<file path="src/rtl/decoder_pkg.sv">
// Shared types and defaults for the scanning address decoder.
// Holds the FSM state encoding and default width/prescale constants.
// Imported by decoder_scan and anything that needs to reason about its state.
package decoder_pkg;

    localparam int DEF_AW       = 3;
    localparam int DEF_SCAN_DIV = 4;

    typedef enum logic [1:0] {
        ST_IDLE   = 2'd0,
        ST_MANUAL = 2'd1,
        ST_SCAN   = 2'd2
    } state_t;

endpackage

</file>
<file path="src/rtl/decoder_scan_timer.sv">
// Scan prescaler: counts 0..DIV-1 while run is high, raises tick on the last count.
// Latency: tick is combinational from the registered count (same cycle as count==DIV-1).
// Backpressure: none; clr wins over run, and the count holds when neither is asserted.
module scan_timer #(
    parameter int DIV = 4
) (
    input  logic clk,
    input  logic rst,
    input  logic clr,
    input  logic run,
    output logic tick
);

    localparam int            CW   = (DIV > 1) ? $clog2(DIV) : 1;
    localparam logic [CW-1:0] LAST = CW'(DIV - 1);

    logic [CW-1:0] r_cnt;

    assign tick = run && (r_cnt == LAST);

    // Count while running, wrap on the tick cycle, clear on request.
    always_ff @(posedge clk) begin
        if (rst) begin
            r_cnt <= '0;
        end else if (clr) begin
            r_cnt <= '0;
        end else if (run) begin
            r_cnt <= tick ? '0 : (r_cnt + CW'(1));
        end
    end

endmodule

</file>
<file path="src/rtl/decoder_scan.sv">
// Enabled one-hot-low decoder with manual and auto-scan modes; optional MASK via DECODER_SCAN_MASK_EN.
// Latency: Y, CUR and STEP are registered, one cycle from the inputs that select them.
// Backpressure: none; the mode is re-evaluated every cycle and A is ignored while scanning.
module decoder_scan
    import decoder_pkg::*;
#(
    parameter int AW       = DEF_AW,
    parameter int SCAN_DIV = DEF_SCAN_DIV
) (
    input  logic                  clk,
    input  logic                  rst,
    input  logic                  G,
    input  logic                  GA,
    input  logic                  GB,
    input  logic                  SCAN,
    input  logic [AW-1:0]         A,
`ifdef DECODER_SCAN_MASK_EN
    input  logic [(1<<AW)-1:0]    MASK,
`endif
    output logic [(1<<AW)-1:0]    Y,
    output logic [AW-1:0]         CUR,
    output logic                  STEP
);

    localparam int NY = 1 << AW;

    state_t          r_state;
    state_t          w_state_nxt;
    logic            w_en;
    logic            w_tick;
    logic            w_tmr_clr;
    logic            w_tmr_run;
    logic            w_mask_any;
    logic [AW-1:0]   w_scan_nxt;
    logic [NY-1:0]   w_y_nxt;
    logic [AW-1:0]   w_cur_nxt;
    logic            w_step_nxt;
    logic [NY-1:0]   r_y;
    logic [AW-1:0]   r_cur;
    logic            r_step;

    function automatic logic [NY-1:0] dec_low(input logic [AW-1:0] addr);
        dec_low = ~(NY'(1) << addr);
    endfunction

    assign w_en = G & ~GA & ~GB;

    scan_timer #(
        .DIV (SCAN_DIV)
    ) u_timer (
        .clk  (clk),
        .rst  (rst),
        .clr  (w_tmr_clr),
        .run  (w_tmr_run),
        .tick (w_tick)
    );

`ifdef DECODER_SCAN_MASK_EN
    logic [AW-1:0] w_idx;
    logic          w_found;

    // Next included channel above CUR (with wrap); k==NY lands back on CUR itself.
    always_comb begin
        w_scan_nxt = r_cur;
        w_mask_any = |MASK;
        w_idx      = r_cur;
        w_found    = 1'b0;
        for (int k = 1; k <= NY; k++) begin
            w_idx = r_cur + AW'(k);
            if (!w_found && MASK[w_idx]) begin
                w_scan_nxt = w_idx;
                w_found    = 1'b1;
            end
        end
    end
`else
    // Without a mask every address is visited; wrap is the natural AW-bit overflow.
    always_comb begin
        w_scan_nxt = r_cur + AW'(1);
        w_mask_any = 1'b1;
    end
`endif

    // State register.
    always_ff @(posedge clk) begin
        if (rst) begin
            r_state <= ST_IDLE;
        end else begin
            r_state <= w_state_nxt;
        end
    end

    // Next state from en/SCAN, plus the next values of the registered outputs.
    always_comb begin
        w_state_nxt = ST_IDLE;
        w_y_nxt     = '1;
        w_cur_nxt   = r_cur;
        w_step_nxt  = 1'b0;
        w_tmr_clr   = 1'b0;
        w_tmr_run   = 1'b0;
        if (w_en) begin
            w_state_nxt = SCAN ? ST_SCAN : ST_MANUAL;
        end
        case (w_state_nxt)
            ST_MANUAL: begin
                w_y_nxt   = dec_low(A);
                w_cur_nxt = A;
                w_tmr_clr = 1'b1;
            end
            ST_SCAN: begin
                if (r_state != ST_SCAN) begin
                    // Fresh entry always restarts from A; nothing is resumed.
                    w_cur_nxt = A;
                    w_tmr_clr = 1'b1;
                end else begin
                    w_tmr_run = 1'b1;
                    if (w_tick && w_mask_any) begin
                        w_cur_nxt  = w_scan_nxt;
                        w_step_nxt = 1'b1;
                    end
                end
                w_y_nxt = w_mask_any ? dec_low(w_cur_nxt) : '1;
            end
            default: begin
            end
        endcase
    end

    // Output registers; reset overrides every input.
    always_ff @(posedge clk) begin
        if (rst) begin
            r_y    <= '1;
            r_cur  <= '0;
            r_step <= 1'b0;
        end else begin
            r_y    <= w_y_nxt;
            r_cur  <= w_cur_nxt;
            r_step <= w_step_nxt;
        end
    end

    assign Y    = r_y;
    assign CUR  = r_cur;
    assign STEP = r_step;

endmodule

</file>
<file path="config.mk">
export PLATFORM = ihp-sg13g2
export DESIGN_NAME = decoder_scan
export DESIGN_NICKNAME = d
export VERILOG_FILES = /design/src/rtl/decoder_pkg.sv /design/src/rtl/decoder_scan_timer.sv /design/src/rtl/decoder_scan.sv
export SDC_FILE = /design/constraint.sdc
export NUM_CORES = 1
export LEC_CHECK = 0
export BUFFER_PORTS_ARGS = -buffer_cell sg13g2_buf_4
export CAP_MARGIN = 20
export CORE_AREA = 24 24 87 90
export CTS_CLUSTER_SIZE = 6
export DETAILED_ROUTE_END_ITERATION = 10
export DIE_AREA = 0 0 111 114
export PLACE_DENSITY = 0.74
export SLEW_MARGIN = 40
export SYNTH_ARGS = -nofsm -noshare
export SYNTH_HDL_FRONTEND = slang
export SYNTH_SLANG_ARGS = --single-unit
</file>
<file path="constraint.sdc">
create_clock -name clk -period 3.5 [get_ports clk]
set_clock_uncertainty 0.2 [all_clocks]
set_input_delay 0 -clock clk [delete_from_list [all_inputs] [get_ports clk]]
set_output_delay 0 -clock clk [all_outputs]
set_load 0.005 [all_outputs]
</file>
==> impl_metrics.toml, run 1 <==
[clock_network]
clk_latency_ns = 0.19
cts_resized = 0
ctsHoldBuffers = 13
clock_path_buffers = 2
path_clk_slew_ns = 0.05
postCtsSetupRepairBufs = 0
clock-sinks = 16
numCtsBuffers = 5
ctsHtreeMaxLevel = 2
clockRootBuffer = "buf_2"
cts_tree = "done"

[floorplanning]
core_um2 = 3800
start_util = 0.441
tap_cells = 0
die_area_um2 = 12700
die_y_um = 114
rows = 16
dieWidth_um = 111
io_pins = 21

[yosys]
synth.distinct_cells = 28
ys_ff_latch = 16
synth_area_um2 = 1680
ys_top_cells_by_area = "dfrbpq_1 47%, o21ai_1 7.6%, nor2_1 7.4%"
netlist_top_cells_count = "17 x nor2_1, 16 x dfrbpq_1, 14 x o21ai_1, 10 x nand3_1, 7 x nand2_1"
yosysSeqAreaShare = 0.468
synth_top_area_share = 0.468
yosys.area.top_type = "dfrbpq_1"
synth_most_common_cell = "nor2_1"
synth_warnings = 1
ys.flop_type = "dfrbpq_1"
synth_cells = 110
syn_avg_cell_area_um2 = 15.2

[global_routing]
antenna_found_initial = 0
grt_max_degree = 9
track_usage = 0.0420
grt_pass1_wl_um = 5800
grt_pass1_vias = 912
overflow = 0

[worst_setup_path]
startpoint = "G"
startpoint_type = "input port"
cp-end-kind = "register"
slowest_delay_ns = 0.43
cp.arrival_ns = 1.62
crit_chain = "dlygate4sd3_1 -> buf_4 -> nor2b_1 -> dlygate4sd3_1 -> nand3_1 -> dlygate4sd3_1 -> nor3_1"
critPathMaxFanout = 3
r2r_start = "r_state[1]$_SDFF_PP0_"
crit_type = "input port to register"
cp.required_ns = 3.35
crit_path_frequent_cell = "dlygate4sd3_1"
slowest_stage = "dlygate4sd3_1"

[timing]
finalCritPeriodShare = 0.506
finalSetupViolCount = 0
maxSlewHeadroom = 0.886
period_minus_slack_ns = 1.77
fmax_ghz = 0.565
fin_setup_tns_ns = 0
rsz0062_at_grt = "false"
hold_viol_final = 0
setup_ws_ns = 1.73
tightest_slew_ns = 0.287
finalMaxSlewViolations = 0
drv_fanout = 0

[power_and_ir_drop]
max-vdd-ir-drop_mv = 1.47
power.density_nw_per_um2 = 147
p_leak_nw = 107
p_total_mw = 0.343

[route]
drtPass1Iterations = 4
wl_per_cell_um = 21.2
routed_wl_um = 3460
first_iter_violations = 100
viasPerCell = 5.47
ant_nets = 0
num_vias = 892
drcViolationCount = 0

[placed_design]
dp.cells = 145
gp_congestion = 0.505
io_buffers = 20
hpwl_um = 2670
dpl_worst_slack_ns = 2.21

[run_status]
status = "finished clean"

[cells_and_area]
final_cells = 163
layout-drive-gt1-share = 0.202
diodes = 0
syn2layout_area_growth_pct = 38.6
multi_input_area_um2 = 840
register_area_um2 = 784
fillers = 206
nets = 174

[run]
maxCapViolCount = 0

[min_path]
hp-start = "rst"
hold_class = "input port to register"
[logic make-up (layout without fill, tap and decap cells)]
group,after synthesis,in the layout,synth area share
AOI/OAI and AO/OA,27,27,0.162
other,1,16,0.00433
muxes,2,2,0.0216
xor gates and xnor gates,2,2,0.0173
buffers and inverters,6,44,0.0271
DFF,16,16,0.468
and+or+nand+nor,56,56,0.300
[state kept, by name, summed over array words and instances (netlist names)]
register,flops
CUR,3
STEP,1
Y,8
r_state,2
u_timer.r_cnt,2
[area by class of cell]
cell class | instances | share of cell area
Inverter | 4 | 0.00937
Sequential cell | 16 | 0.337
Timing Repair Buffer | 35 | 0.222
Clock buffer | 5 | 0.0195
Tie cell | 16 | 0.0500
Multi-Input combinational cell | 87 | 0.361
[worst max-delay path, delay by kind of cell]
kind,cells,cell delay (ns)
buffers and inverters,4,1.27
AND/OR/NAND/NOR,3,0.35
[layout by cell type (no fill, tap or decap), drive strengths merged]
cell type / instances
and2: 1
nor2: 18
dlygate4sd3: 13
nand3: 10
o21ai: 14
xnor2: 2
nand3b: 1
and3: 2
dfrbpq: 16
nand2b: 7
buf: 27
nor3: 4
nand2: 7
inv: 4
a22oi: 4
and4: 1
or2: 2
nor2b: 3
a21oi: 7
a221oi: 1
tiehi: 16
mux2: 2
a21o: 1
[path summary, 6_finish.rpt]
kind / slack (ns) / to / depth (start not counted)
setup / recovery: 1.73 / STEP$_SDFF_PP0_ / 7
hold / removal: 0.14 / CUR[1]$_SDFFE_PP0P_ / 3
setup reg to reg: 1.90 / CUR[2]$_SDFFE_PP0P_ / 7
hold reg to reg: 0.14 / STEP$_SDFF_PP0_ / 2
[routing by layer]
| layer | GRT usage | routed length [um] | up-vias |
|---|---|---|---|
| Metal5 | 0 | 0 | - |
| Metal4 | 0 | 87 | 0 |
| Metal3 | 0.0614 | 1480 | 20 |
| Metal2 | 0.114 | 1890 | 385 |
| Metal1 | - | - | 487 |
[power by group]
group          internal (mW)  switching (mW)  total, mW
registers              0.238         0.00164      0.239
logic                 0.0195          0.0176     0.0371
clock network         0.0282          0.0381     0.0664
[per-stage QoR]
step	utilization	hold slack [ns]	area (um^2)
after CTS	0.611	0.130	2320
final	0.611	0.139	2320
after global placement	0.543	-0.0348	2070
after detailed placement	0.543	-0.0311	2070
after floorplan	-	-0.144	1790
after global routing	0.611	0.141	2320
No activity file was read; power rests on OpenSTA's default activity.
==> run 2, diff against run 1 <==
PLACE_DENSITY = 0.77   (was 0.74)
clock period = 1.4 ns   (was 3.5 ns; I/O delays follow)
==> impl_metrics.toml, run 2 (same netlist as run 1, synthesis figures left out) <==
[global_routing]
grt_pass1_vias = 857
overflow = 0
grt_pass1_wl_um = 5410
grt_max_degree = 9
antenna_found_initial = 0
track_usage = 0.0391

[placed_design]
gp_congestion = 0.506
dpl_cell_area_um2 = 2070
dpl_worst_slack_ns = 0.144
io_buffers = 20
hpwl_um = 2630

[worst_setup_path]
critPathMaxFanout = 8
r2r_cells = 5
cp.arrival_ns = 1.20
r2r_slack_ns = 0.13
startpoint_type = "input port"
r2r_start = "CUR[1]$_SDFFE_PP0P_"
crit_type = "input port to register"
reg2reg_to = "Y[5]$_SDFF_PP1_"
cp.required_ns = 1.25
cp-end-kind = "register"

[min_path]
hp-start = "rst"
hold_class = "input port to register"
min_path_cells = 3
min_to = "u_timer.r_cnt[0]$_SDFFE_PP0P_"

[clock_network]
clock_path_buffers = 2
cts_tree = "done"
clk_latency_ns = 0.18
numCtsBuffers = 5
ctsHtreeMaxLevel = 2
clock-sinks = 16
path_clk_slew_ns = 0.05
clockRootBuffer = "buf_2"

[floorplanning]
rows = 16
die_area_um2 = 12700
io_pins = 21
die_y_um = 114
tap_cells = 0
dieWidth_um = 111
core_um2 = 3800
start_util = 0.441

[timing]
finalMaxSlewViolations = 0
finalSetupViolCount = 0
tightest_slew_ns = 0.306
maxSlewHeadroom = 0.878
period_minus_slack_ns = 1.35
hold_viol_final = 0
drv_fanout = 0
setup_ws_ns = 0.0542
fmax_ghz = 0.743
finalCritPeriodShare = 0.961

[route]
wl_per_cell_um = 20.6
drcViolationCount = 0
num_vias = 881
first_iter_violations = 81
ant_nets = 0
viasPerCell = 5.51
drtPass1Iterations = 4
routed_wl_um = 3300

[cells_and_area]
nets = 171
diodes = 0
largest_reg_flops = 8
final_common_cell = "buf_4"
syn2layout_area_growth_pct = 34.7
design_area_um2 = 2260
register_area_um2 = 784
layout-drive-gt1-share = 0.213
final_cell_mix = "20 x buf_4, 17 x nor2_1, 16 x dfrbpq_1, 16 x tiehi, 14 x o21ai_1"
multi_input_area_um2 = 840
fillers = 218

[power_and_ir_drop]
p_comb_frac = 0.104
clkPwrFrac = 0.193
switching_share = 0.165
power.internal_mw = 0.710
seqPwrFrac = 0.703
max-vdd-ir-drop_mv = 1.88
p_leak_nw = 108
power.density_nw_per_um2 = 377
power_switching_mw = 0.140

[run]
maxCapViolCount = 0

[run_status]
status = "finished clean"
run 2: changes by cell type in the layout (fill, tap and decap cells not counted):
cell           change
dlygate4sd3_1      -5
buf_1              +1
buf_2              +1
run 2: worst max path at each step:
stage                   startpoint                  end  slack (ns)
2_1_floorplan  CUR[0]$_SDFFE_PP0P_      Y[5]$_SDFF_PP1_        0.24
3_3_place_gp   CUR[1]$_SDFFE_PP0P_      Y[4]$_SDFF_PP1_        0.18
3_5_place_dp   CUR[1]$_SDFFE_PP0P_      Y[1]$_SDFF_PP1_        0.14
4_1_cts                       SCAN      STEP$_SDFF_PP0_        0.02
5_1_grt                       SCAN  CUR[0]$_SDFFE_PP0P_       -0.01
6_report                      SCAN  CUR[0]$_SDFFE_PP0P_        0.05
run 2: layout make-up:
class                      instances  area share
multi-input combinational         87       0.372
sequential                        16       0.347
timing repair buffer              32       0.200
tie                               16      0.0514
clock buffer                       5      0.0201
inverter                           4     0.00964
run 2: per-stage QoR:
stage | instances | utilization | TNS (ns) | hold WS [ns] | total power, mW
finish | 160 | 0.594 | 0 | 0.145 | 0.850
global route | 160 | 0.594 | -0.0219 | 0.135 | 0.888
CTS | 159 | 0.594 | 0 | 0.138 | 0.857
detailed placement | 145 | 0.544 | 0 | -0.0335 | 0.679
global placement | 145 | 0.544 | 0 | -0.0378 | 0.677
floorplan | 125 | - | 0 | -0.144 | 0.644
run 2: power groups by stage:
stage	clock network [mW]	registers, mW	logic [mW]
2_1_floorplan	0	0.605	0.0394
3_5_place_dp	0	0.606	0.0733
3_3_place_gp	0	0.605	0.0711
4_1_cts	0.172	0.598	0.0873
5_1_grt	0.192	0.597	0.0981
6_report	0.164	0.598	0.0884
run 2: worst max-delay path: stages:
cell	delay [ns]
dlygate4sd3_1	0.35
buf_4	0.12
nand3b_1	0.28
buf_2	0.18
o21ai_1	0.10
a22oi_1	0.09
nor2_1	0.07
run 2: layer usage:
| layer | vias to the layer above | GRT usage | share of wire | wire length, um |
|---|---|---|---|---|
| Metal4 | 0 | 0 | 0.043 | 141 |
| Metal3 | 35 | 0.0597 | 0.43 | 1410 |
| Metal1 | 479 | - | - | - |
| Metal5 | - | 0 | 0 | 0 |
| Metal2 | 367 | 0.103 | 0.53 | 1750 |
run 2: timing repair:
| action | in CTS | in global routing |
|---|---|---|
| hold endpoints to repair | 16 | 0 |
| setup endpoints to repair | 0 | 1 |
| resized for setup | 0 | 0 |
| hold buffers | 9 | 0 |
| setup buffers | 0 | 2 |
==> run 3, diff against run 2 <==
clock period = 1.2 ns   (was 1.4 ns; I/O delays follow)
==> impl_metrics.toml, run 3 (same netlist as run 1, synthesis figures left out) <==
[run_status]
status = "finished with violations"
violations = "negative hold slack"

[cells_and_area]
syn2layout_area_growth_pct = 41.2
final_cell_mix = "20 x buf_4, 17 x nor2_1, 16 x tiehi"
design_area_um2 = 2370
nets = 183
final_cells = 172
layout-drive-gt1-share = 0.244
largest_reg_flops = 8
final_common_cell = "buf_4"
diodes = 0

[power_and_ir_drop]
p_total_mw = 0.996
p_leak_nw = 103
power.density_nw_per_um2 = 420
max-vdd-ir-drop_mv = 3.78

[clock_network]
cts_tree = "done"
numCtsBuffers = 5
clockRootBuffer = "buf_2"
clk_latency_ns = 0.18
ctsHtreeMaxLevel = 2
clock_path_buffers = 2
path_clk_slew_ns = 0.05
clock-sinks = 16

[timing]
drv_fanout = 0
maxSlewHeadroom = 0.895
rsz0062_at_grt = "true"
period_minus_slack_ns = 1.17
finalMaxSlewViolations = 0
hold_viol_final = 11
finalSetupViolCount = 0
tightest_slew_ns = 0.262
finalCritPeriodShare = 0.973
fin_hold_ws_ns = -0.0895
fmax_ghz = 0.856
setup_ws_ns = 0.0319

[worst_setup_path]
cp-end-kind = "register"
cp.required_ns = 1.06
crit_type = "register to register"
critPathMaxFanout = 5
startpoint_type = "register"
cp.arrival_ns = 1.03
r2r_cells = 6

[route]
drcViolationCount = 0
num_vias = 979
viasPerCell = 5.69
ant_nets = 0
first_iter_violations = 134
routed_wl_um = 3440
wl_per_cell_um = 20.0
drtPass1Iterations = 4

[floorplanning]
die_y_um = 114
dieWidth_um = 111
io_pins = 21
tap_cells = 0
die_area_um2 = 12700
rows = 16
start_util = 0.441
core_um2 = 3800

[global_routing]
track_usage = 0.0397
overflow = 0
grt_max_degree = 9
antenna_found_initial = 0
grt_pass1_vias = 894
grt_pass1_wl_um = 5420

[placed_design]
dpl_worst_slack_ns = -0.00449
gp_congestion = 0.520
io_buffers = 20
dpl_cell_area_um2 = 2110
hpwl_um = 2720
dp.cells = 151

[min_path]
min_path_cells = 5
hold_class = "input port to register"

[run]
maxCapViolCount = 0
[run 3: changes by cell type in the layout (fill, tap and decap cells not counted)]
| cell | previous run | this run |
|---|---|---|
| nor2b_1 | 3 | 2 |
| dfrbpq_2 | 0 | 4 |
| nor3_2 | 1 | 2 |
| dfrbpq_1 | 16 | 12 |
| buf_2 | 6 | 8 |
| nor3_1 | 3 | 2 |
| buf_1 | 3 | 13 |
| nor2b_2 | 0 | 1 |
[run 3: repair_timing]
item | in CTS | in global routing
setup endpoints to repair | 3 | 13
pin swaps | 1 | 14
gates resized for setup | 1 | 8
endpoints found under the hold margin | 16 | 13
setup buffers | 0 | 8
hold buffers | 8 | 1
[run 3: cell type report]
| cell class | instances | area (um^2) |
|---|---|---|
| clock buffer | 5 | 45.4 |
| fill | 207 | 1440 |
| inverter | 4 | 21.8 |
| multi-input combinational | 87 | 851 |
| sequential | 16 | 791 |
| tie | 16 | 116 |
| timing repair buffer | 44 | 543 |
[run 3: critical path: stages (launching register included)]
cell	delay, ns
dfrbpq_2	0.21
and3_1	0.13
buf_1	0.07
nand3_1	0.12
a221oi_1	0.18
a21oi_1	0.07
nand3_1	0.05
[run 3: report_power, final]
group / switching [mW] / internal (mW) / total, mW
Clock: 0.106 / 0.0821 / 0.189
Combinational: 0.0535 / 0.0560 / 0.110
Sequential: 0.00288 / 0.695 / 0.698
[run 3: worst paths after layout]
path	startpoint	to	slack, ns
setup reg to reg	u_timer.r_cnt[1]$_SDFFE_PP0P_	Y[0]$_SDFF_PP1_	0.03
hold / removal	G	u_timer.r_cnt[0]$_SDFFE_PP0P_	-0.09
setup / recovery	u_timer.r_cnt[1]$_SDFFE_PP0P_	Y[0]$_SDFF_PP1_	0.03
hold reg to reg	r_state[1]$_SDFF_PP0_	STEP$_SDFF_PP0_	0.15
[run 3: layer usage]
layer | track usage | vias up | wire length, um
Metal3 | 0.0625 | 51 | 1520
Metal4 | 0 | 0 | 265
Metal5 | 0 | - | 0
Metal1 | - | 502 | -
Metal2 | 0.101 | 426 | 1650
[run 3: metrics by stage]
stage,hold slack [ns],setup TNS (ns),util
2_1_floorplan,-0.144,0,-
6_report,-0.0895,0,0.623
4_1_cts,-0.225,0,0.602
3_3_place_gp,-0.0370,0,0.555
3_5_place_dp,-0.0327,-0.00548,0.555
5_1_grt,-0.0988,-0.214,0.623
